**config.mk**
```make
export PLATFORM = ihp-sg13g2
export DESIGN_NAME = gdiv_controller
export DESIGN_NICKNAME = d
export VERILOG_FILES = /design/src/rtl/gdiv_controller.sv
export SDC_FILE = /design/constraint.sdc
export NUM_CORES = 1
export LEC_CHECK = 0
export ABC_AREA = 1
export BUFFER_PORTS_ARGS = -buffer_cell sg13g2_buf_4
export CAP_MARGIN = 15
export CORE_MARGIN = 22
export CORE_UTILIZATION = 55
export CTS_BUF_LIST = sg13g2_buf_4
export CTS_CLUSTER_DIAMETER = 120
export DETAILED_ROUTE_END_ITERATION = 12
export HOLD_SLACK_MARGIN = 0.03
export PLACE_DENSITY = 0.95
export SKIP_CTS_REPAIR_TIMING = 1
export SLEW_MARGIN = 20
export SYNTH_ARGS = -nofsm -noshare
export SYNTH_HDL_FRONTEND = slang
export SYNTH_SLANG_ARGS = --single-unit
export TNS_END_PERCENT = 10
```
**constraint.sdc**
```tcl
create_clock -name clk -period 2 [get_ports clk]
set_clock_uncertainty 0.05 [all_clocks]
set_input_delay 0.2 -clock clk [delete_from_list [all_inputs] [get_ports clk]]
set_output_delay 0.2 -clock clk [all_outputs]
set_load 0.03 [all_outputs]
```
**src/rtl/gdiv_controller.sv**
```systemverilog
// Sequencer for the two-stage Goldschmidt divide datapath: issues D/N operand pairs
// for ITERS iterations, captures the final N product and hands it out on a valid/ready port.
module gdiv_controller #(
  parameter int ITERS = 3,
  parameter int CW    = 4
) (
  input  logic        clk,
  input  logic        reset,
  input  logic        start,
  input  logic [15:0] n_in,
  input  logic [15:0] d_in,
  input  logic [15:0] ia_in,
  output logic        busy,
  output logic [15:0] N,
  output logic [15:0] D,
  output logic [15:0] IA,
  output logic        kSelect,
  output logic        ndSelect,
  input  logic [31:0] dp_result,
  output logic [31:0] q,
  output logic        q_valid,
  input  logic        q_ready,
  output logic        div_zero
);

  typedef enum logic [2:0] {
    ST_IDLE = 3'd0,
    ST_DISS = 3'd1,
    ST_NISS = 3'd2,
    ST_WAIT = 3'd3,
    ST_CAPT = 3'd4,
    ST_DONE = 3'd5
  } state_t;

  localparam logic [CW-1:0] CNT_LAST = CW'(ITERS - 1);
  localparam logic [CW-1:0] CNT_ONE  = CW'(1);

  state_t        state_r;
  logic [CW-1:0] cnt_r;
  logic [15:0]   n_r, d_r, ia_r;
  logic [31:0]   q_r;
  logic          q_valid_r, div_zero_r, busy_r, ksel_r, ndsel_r;

  // Select lines are registered from the next state/counter, so they equal the
  // combinational state decode while staying glitch-free at the outputs.
  // FSM, operand latches, quotient capture and select-line generation.
  always_ff @(posedge clk or negedge reset) begin
    if (!reset) begin
      state_r    <= ST_IDLE;
      cnt_r      <= {CW{1'b0}};
      n_r        <= 16'h0000;
      d_r        <= 16'h0000;
      ia_r       <= 16'h0000;
      q_r        <= 32'h0000_0000;
      q_valid_r  <= 1'b0;
      div_zero_r <= 1'b0;
      busy_r     <= 1'b0;
      ksel_r     <= 1'b0;
      ndsel_r    <= 1'b1;
    end else begin
      case (state_r)
        ST_IDLE: begin
          if (start) begin
            n_r    <= n_in;
            d_r    <= d_in;
            ia_r   <= ia_in;
            cnt_r  <= {CW{1'b0}};
            busy_r <= 1'b1;
            ksel_r <= 1'b0;
            if (d_in == 16'h0000) begin
              state_r    <= ST_DONE;
              q_r        <= 32'hFFFF_FFFF;
              div_zero_r <= 1'b1;
              q_valid_r  <= 1'b1;
              ndsel_r    <= 1'b1;
            end else begin
              state_r    <= ST_DISS;
              div_zero_r <= 1'b0;
              ndsel_r    <= 1'b0;
            end
          end
        end
        ST_DISS: begin
          state_r <= ST_NISS;
          ndsel_r <= 1'b1;
          ksel_r  <= 1'b0;
        end
        ST_NISS: begin
          if (cnt_r == CNT_LAST) begin
            state_r <= ST_WAIT;
            ndsel_r <= 1'b1;
            ksel_r  <= 1'b0;
          end else begin
            // Later iterations take k from the previous D product.
            cnt_r   <= cnt_r + CNT_ONE;
            state_r <= ST_DISS;
            ndsel_r <= 1'b0;
            ksel_r  <= 1'b1;
          end
        end
        ST_WAIT: begin
          state_r <= ST_CAPT;
        end
        ST_CAPT: begin
          q_r       <= dp_result;
          q_valid_r <= 1'b1;
          state_r   <= ST_DONE;
        end
        ST_DONE: begin
          if (q_valid_r && q_ready) begin
            q_valid_r <= 1'b0;
            busy_r    <= 1'b0;
            state_r   <= ST_IDLE;
          end
        end
        default: begin
          state_r   <= ST_IDLE;
          cnt_r     <= {CW{1'b0}};
          q_valid_r <= 1'b0;
          busy_r    <= 1'b0;
          ksel_r    <= 1'b0;
          ndsel_r   <= 1'b1;
        end
      endcase
    end
  end

  assign busy     = busy_r;
  assign N        = n_r;
  assign D        = d_r;
  assign IA       = ia_r;
  assign kSelect  = ksel_r;
  assign ndSelect = ndsel_r;
  assign q        = q_r;
  assign q_valid  = q_valid_r;
  assign div_zero = div_zero_r;

endmodule

```
==> results by stage, run 1 <==
Power:
- VDD sags by at most around 15 mV.
- The total power density per cell area is 786 mW/mm^2.
- The standby leakage power is 258 nW.

Final layout:
- The number of antenna cells inserted is 0.
- The area growth from synthesis to final layout is 45.4%.
- The post-route netlist has a little under two fifths of its cells at a drive strength greater than 1.
- After the last flow step, the layout net total stands at 711.
- The library cell used most frequently in the layout, excluding fill and tap cells, is buf_4.
- Leaving out fill and tap cells, the most frequent cells in the layout are buf_4, dfrbpq_1, nand2_1.

GRT:
- The via count of the first global-routing pass is between 3000 and 4000.
- The first global-routing pass estimated 26.3 mm of wire.
- The global-route usage over all layers is 9.36%.
- The layer carrying the most global-route usage is Metal2.
- The total congestion overflow after global routing is 0.
- The Metal4 track demand over resource in global routing is 0%.
- The maximum number of pins on one net before global-route repair is 17.
- The number of antenna violations at the first check in global routing came to 0.
- For this run, global-route usage on Metal2 was measured as 22.7%.
- The Metal3 usage is 15.6%.

CTS:
- The clock sink count is between 90 and 100.
- TritonCTS built the clock tree.
- The count of H-tree levels built during CTS is 4.
- Clock tree synthesis inserted a total of 17 buffers.
- Counting along the longest clock path gives a buffer depth of 2.
- The clock-pin slew on the worst setup and hold paths is 0.05 ns.
- The clock reaches the later pin of the worst-skew pair after 0.29 ns.
- CTS placed an instance of buf_4 at the clock tree root.

Logic synthesis:
- The mean area per synthesized cell is ~20 sq um.
- Counting every instance in the synthesized netlist gives 378.
- Summing every instance area after synthesis gives around 0.0075 sq mm.
- Synthesis produced a netlist with a net count of 462.
- The number of different library cells in the post-synthesis netlist is 21.
- The number of synthesis warnings is 1.
- The proportion of synthesized chip area in sequential cells is 59.8%.
- The synthesis-stage register bit count is 92.

STA:
- Setup repair after global routing left no endpoint under its margin.
- The number of max-fanout violations in the final report is 1.
- The worst pin sits at a relative slew slack of 89.9%.
- The number of hold violations in the final report is 0.
- The final worst hold slack is 0.0538 ns.
- Setup violations remaining at the end of the flow were counted as 0.
- The number of max-slew violations in the final report is 0.
- Static timing analysis puts the maximum clock frequency at 647 MHz.
- The share of the clock period used by the worst path after layout is 77.2%.
- The clock period could shrink to 1.54 ns.
- For the pin with the worst max-slew slack, the measured transition is 0.253 ns.
- Summed over all failing endpoints, the final setup total negative slack is 0 ns.

Setup path:
- Following the worst setup path forward leads to its endpoint at q[30]$_DFFE_PN0P_.
- Measured in cells, the most critical reg-to-reg path has a length of 9.
- In this design, the stage delay of the slowest critical-path cell is 0.38 ns.
- The critical path is of the input pin to flop type.
- The slowest stage of the critical path is the dlygate4sd3_1 cell.
- Together, buffers and inverters on the worst path number 3.
- Setup slack on the worst reg-to-reg path comes out at 0.56 ns.
- The cell family contributing the most delay on the critical path is simple AND/OR/NAND/NOR gates.
- The worst setup path is launched from an input pin.
- The worst reg2reg path startpoint is state_r[2]$_DFFE_PN0P_.
- The critical path runs through a total of 11 cells.
- The biggest fanout along the worst timing path is 8.
- STA classifies the critical path endpoint as a flop.
- At the worst endpoint, the required time is between 2 and 2.5 ns.
- The data arrival at the endpoint of the critical path is 1.66 ns.
- Traced cell by cell, the critical path runs through dlygate4sd3_1 > buf_4 > nor2_1 > nand2_1 > nor2_2 > nand2_2 > nand2_2 > nand2_2 > buf_1 > nand2_1 > nand2_1.
- The reg-to-reg endpoint is q[13]$_DFFE_PN0P_.
- The launch point of the worst path is d_in[8].

Drt:
- The detail route stage leaves a number of antenna-violating nets equal to 0.
- The detailed router placed 3666 vias in this run.
- The mean number of vias per cell is 5.83.
- The iteration count of the initial detailed-routing pass is 4.
- The routed design uses roughly 670 microns of Metal4 wire.
- The length of routed Metal3 wiring is a little over 9 mm.
- For this run, design rule violations remaining after detail routing come to 0.
- The final layout contains routed wiring with a total length of 20.3 mm.
- The initial DRC count is 221.
- Dividing the detail-routed wire length by the instance count gives 32.3 microns.
- The wire length on Metal2 is between 10 and 15 mm.

Floorplanning:
- The vertical die dimension is 161 microns.
- The die span in x is 161 microns.
- For this configuration, the core starts out at a cell density of 57.0%.
- The number of rows created at floorplan is 30.
- The number of ports placed on the die boundary is 169.
- The die outline area is 0.0259 sq mm.
- The well tap count is 0.
- The floorplan step defined a core boundary enclosing 0.0132 sq mm.

Placed design:
- The number of buffers inserted by port buffering is approximately 170.
- Detailed placement finished with a half-perimeter wire length of 15.0 mm.
- At the end of routability-driven placement, the weighted congestion stood at just over 0.6.

Flow run:
- Max-cap violations in this run came to 0.

Min path:
- The tightest min-delay check is of the input pin to flop type.
- The instance count along the most critical hold path is 2.

Status:
- The run finished, with violations left.
- The final reports fail on max-fanout violations.
## power by group
part	internal, mW	switching (mW)	total [mW]
logic	1.68	2.05	3.73
registers	3.75	0.415	4.16
clock network	0.316	0.400	0.717
## cells in the mapped netlist
library cell / n / area (sq um)
a21o_1: 1 / 12.7
a21oi_1: 6 / 54.4
and2_1: 1 / 9.07
buf_1: 6 / 43.5
buf_2: 3 / 27.2
buf_4: 6 / 87.1
buf_8: 3 / 70.8
dfrbpq_1: 92 / 4510
inv_1: 8 / 43.5
inv_2: 4 / 29.0
mux2_1: 48 / 871
nand2_1: 54 / 392
nand2_2: 45 / 490
nand2b_1: 33 / 299
nand3_1: 38 / 345
nand3b_1: 1 / 12.7
nor2_1: 19 / 138
nor2_2: 4 / 43.5
nor2b_1: 1 / 9.07
o21ai_1: 4 / 36.3
xnor2_1: 1 / 14.5
## sequential cells by signal (all words and copies together) (netlist names)
name	flops
D	16
IA	16
N	16
busy	1
cnt_r	4
div_zero	1
kSelect	1
ndSelect	1
q	32
q_valid	1
state_r	3
## final cells by class
class                      instances  area, sq um
multi-input combinational        256         2730
sequential                        92         4510
clock buffer                      17          247
inverter                          12         72.6
timing repair buffer             248         3380
clock inverter                     4         21.8
fill                             439         2270
## cell families (layout without fill, tap and decap cells)
group           Yosys count  count (layout)  synth area share (%)
flops                    92              92                  59.8
buf+inv                  30             281                  4.00
compound gates           11              11                  1.37
xor+xnor                  1               1                 0.193
simple gates            196             196                  23.1
mux                      48              48                  11.6
## layer usage
layer / share of wire, % / vias to the layer above
Metal2: 51 / 1743
Metal4: 3.3 / 2
Metal1: - / 1808
Metal5: 0.015 / -
Metal3: 45 / 113
## worst reg2reg max path, delay by kind of cell, from the launching register on
| family | cells | stage delay, ns |
|---|---|---|
| buf+inv | 5 | 0.67 |
| simple gates | 4 | 0.34 |
| flops | 1 | 0.26 |
## per-stage QoR
stage                     instance area, sq um  std cells  worst slack [ns]  total power [mW]  utilization [%]
after CTS                                10300        589             0.572              8.51             77.9
after floorplan                           7540        378              1.01              6.29                -
after global placement                   10000        568             0.705              7.65             75.9
after global routing                     11000        629             0.383              9.00             82.8
final                                    11000        629             0.455              8.61             82.8
after detailed placement                 10000        568             0.625              7.82             75.9
## worst min-delay path by stage
stage	start	to	slack, ns
3_3_place_gp	ndSelect$_DFFE_PN1P_	ndSelect$_DFFE_PN1P_	0.23
4_1_cts	ia_in[2]	IA[2]$_DFFE_PN0P_	0.04
6_report	n_in[3]	N[3]$_DFFE_PN0P_	0.05
5_1_grt	n_in[3]	N[3]$_DFFE_PN0P_	0.02
3_5_place_dp	ndSelect$_DFFE_PN1P_	ndSelect$_DFFE_PN1P_	0.23
2_1_floorplan	ndSelect$_DFFE_PN1P_	ndSelect$_DFFE_PN1P_	0.21
No activity file was read; power rests on OpenSTA's default activity.
==> run 2: changes to the inputs <==
- CORE_UTILIZATION: 55 -> 46
- PLACE_DENSITY: 0.95 -> 0.9
- clock period: 2 -> 1.25 ns (I/O delays scaled with it)
==> run 2 against run 1 <==
Effect of this change:
- the run still ends with max-fanout violations unresolved
- register-to-register slack got worse by 0.51 ns
- critical path type is now flop to flop
- die area rose by 14%
- non-clock buffer count rose by 25
- critical endpoint is now D[13]$_DFFE_PN0P_
==> results by stage, run 2 (synthesis gave the netlist of run 1 again) <==
Status:
- Outcome: finished with violations (unchanged).
- Violations in the final reports: max-fanout violations (unchanged).

GRT:
- The total congestion overflow after global routing is 0 (unchanged).
- The Metal3 usage was 13.3% (was 15.6%).
- The number of antenna violations at the first check in global routing was 0 (unchanged).
- The global-route usage over all layers was 7.98% (was 9.36%).
- The layer carrying the most global-route usage is Metal2 (unchanged).
- The Metal4 track demand over resource in global routing is 0% (unchanged).
- The global-route wire length before repair is 25.8 mm (was 26.3 mm).
- The global-route Metal2 utilization was 19.2% (was 22.7%).
- The via count of the first global-routing pass is 3621 (was 3552).
- The maximum number of pins on one net before global-route repair is 17 (unchanged).

Final layout:
- The cell area after layout came to 0.0113 sq mm (was 0.0110 sq mm).
- The leading cell type in the layout, fill and taps excluded is buf_4 (unchanged).
- The final cell count without fillers is 654 (was 629).
- The fraction of final layout cells sized beyond drive strength 1 was 38.2% (was 37.8%).
- The core utilization of the finished layout is 71.1% (was 82.8%).
- The combined flip-flop and latch cell area was 0.00451 sq mm (unchanged).
- The area of combinational cells with multiple inputs is 0.00273 sq mm (unchanged).
- The final-layout fill cell count is 651 (was 439).
- The number of antenna cells inserted is 0 (unchanged).
- The area growth from synthesis to final layout was 50.3% (was 45.4%).
- The net count reported at finish was 736 (was 711).
- The flip-flop count of the largest register, all copies and words added came to 32 (unchanged).
- Commonest cells after routing, fill and taps aside: buf_4, dfrbpq_1, nand2_1 (unchanged).

Flow run:
- The number of maximum-capacitance constraint violations was 0 (unchanged).

Placed design:
- The count of placed standard cells including taps is 577 (was 568).
- The total half-perimeter wirelength after legalization and detailed placement is 14.7 mm (was 15.0 mm).
- The cell area reported after detailed placement is 0.0102 sq mm (was 0.0100 sq mm).
- The number of buffers inserted by port buffering is 168 (unchanged).
- The routability congestion estimate is 0.590 (was 0.612).

Setup path:
- The combined buffer and inverter count along the critical path was 4 (was 3).
- The data arrival at the endpoint of the critical path is 1.32 ns (was 1.66 ns).
- The maximum single-stage delay on the critical path came to 0.26 ns (was 0.38 ns).
- The startpoint type of the worst setup path is a flop (was input pin).
- The critical path data required time came to 1.37 ns (was 2.12 ns).
- The biggest fanout along the worst timing path is 8 (unchanged).
- The cell family contributing the most delay on the critical path is buffers and inverters (was simple AND/OR/NAND/NOR gates).
- The kind of capture point of the worst setup path is a flop (unchanged).
- The cell type with the highest occurrence count on the critical path is inv_2.
- The slowest cell on the critical path was dfrbpq_1 (was dlygate4sd3_1).
- Worst-path cell chain: inv_2 > nand2_2 > inv_2 > nand2_1 > buf_4 > buf_1 > mux2_1 (was dlygate4sd3_1 > buf_4 > nor2_1 > nand2_1 > nor2_2 > nand2_2 > nand2_2 > nand2_2 > buf_1 > nand2_1 > nand2_1).
- The classification of the worst setup path was flop to flop (was input pin to flop).
- The reg-to-reg setup timing slack is 0.05 ns (was 0.56 ns).

Power:
- The share of power burned in combinational logic is 44.1% (was 43.3%).
- The internal portion of total power is 9.37 mW (was 5.75 mW).
- The total power is 13.9 mW (was 8.61 mW).
- The switching component of the power is 4.52 mW (was 2.86 mW).
- The clock network power share is 8.1% (was 8.3%).
- The standby leakage power is 409 nW (was 258 nW).
- The share of power burned in registers is 47.7% (was 48.4%).
- The total power density per cell area is 1230 mW/mm^2 (was 786 mW/mm^2).
- The switching share of power is 32.6% (was 33.3%).
- The worst IR drop on VDD is 19.9 mV (was 15.4 mV).

Floorplanning:
- The area of the core region is 0.0159 sq mm (was 0.0132 sq mm).
- The die outline area is 0.0296 sq mm (was 0.0259 sq mm).
- The die span in x is 172 microns (was 161 microns).
- The vertical die dimension is 172 microns (was 161 microns).
- The number of ports placed on the die boundary is 169 (unchanged).
- The initial core utilization was 47.3% (was 57.0%).
- The number of rows created at floorplan is 33 (was 30).
- The well tap count is 0 (unchanged).

Drt:
- The per-cell routed wire length is 28.9 microns (was 32.3 microns).
- The vias after detailed routing is 3566 (was 3666).
- The total wire length after detailed routing was 18.9 mm (was 20.3 mm).
- The iteration count of the initial detailed-routing pass came to 4 (unchanged).
- The DRC violation count after routing was 0 (unchanged).
- The mean number of vias per cell was 5.45 (was 5.83).
- The initial DRC count came to 148 (was 221).
- The number of nets with antenna violations after detailed routing came to 0 (unchanged).

STA:
- The headroom to the max-slew limit is 90.8% (was 89.9%).
- The final worst hold slack is 0.0487 ns (was 0.0538 ns).
- For this run, the top clock speed supported by timing is 832 MHz.
- The number of max-fanout violations in the final report is 1 (unchanged).
- The number of hold violations in the final report is 0 (unchanged).
- The count of endpoints failing setup in the final report is 0 (unchanged).
- The final critical path takes up 96.2% of the cycle.
- For the finished layout, the period the worst path requires is 1.20 ns.
- The transition time at the pin with the least slew margin is 0.232 ns (was 0.253 ns).
- The number of max-slew violations in the final report is 0 (unchanged).

CTS:
- The largest buffer count on any clock path came to 2 (unchanged).
- The clock root buffer master is buf_4 (unchanged).
- The count of H-tree levels built during CTS is 4 (unchanged).
- The TritonCTS clock tree is built (unchanged).
- The number of buffers added by the clock tree synthesis step is 17 (unchanged).
- The clock-pin slew on the worst setup and hold paths was 0.05 ns (about the same).
- The clock sink count is 92 (unchanged).
- The clock latency on the worst-skew pair is 0.28 ns (was 0.29 ns).

Min path:
- The type of the most critical hold path is input pin to flop (unchanged).
run 2: power groups by stage:
stage	Sequential, mW	Clock, mW	Combinational (mW)
after detailed placement	6.66	0	6.02
after global placement	6.62	0	5.86
after global routing	6.75	1.25	6.55
final	6.63	1.13	6.13
after floorplan	7.72	0	2.34
after CTS	6.63	1.15	6.02
run 2: worst register-to-register path, delay by kind of cell, from the launching register on:
kind	cells	stage delay, ns
buffers and inverters	4	0.46
and+or+nand+nor	2	0.10
DFF	1	0.26
muxes	1	0.23
run 2: per-stage QoR:
stage	setup WS [ns]	setup TNS [ns]
2_1_floorplan	0.302	0
3_3_place_gp	0.124	0
3_5_place_dp	0.0280	0
4_1_cts	0.0550	0
5_1_grt	-0.0000806	-0.0000806
6_report	0.0480	0
run 2: final cells by class:
| class | instances | area share [%] |
|---|---|---|
| flip-flops and latches | 92 | 39.8 |
| repair buffers | 273 | 33.1 |
| multi-input cells | 256 | 24.1 |
| clock buffers | 17 | 2.18 |
| inverters | 12 | 0.641 |
| clock inverters | 4 | 0.192 |
run 2: per-layer routing:
layer / share of wire, % / wire (microns)
Metal3: 44 / 8320
Metal2: 54 / 10300
Metal4: 1.7 / 313
Metal5: 0.053 / 10
run 2: final timing paths:
kind | startpoint | end | cells after the start
min in group asynchronous | reset | q[28]$_DFFE_PN0P_ | 2
min reg2reg | q[4]$_DFFE_PN0P_ | q[4]$_DFFE_PN0P_ | 2
min | dp_result[26] | q[26]$_DFFE_PN0P_ | 4
max reg2reg | state_r[2]$_DFFE_PN0P_ | D[13]$_DFFE_PN0P_ | 7
max in group asynchronous | reset | cnt_r[2]$_DFFE_PN0P_ | 3
max | state_r[2]$_DFFE_PN0P_ | D[13]$_DFFE_PN0P_ | 7
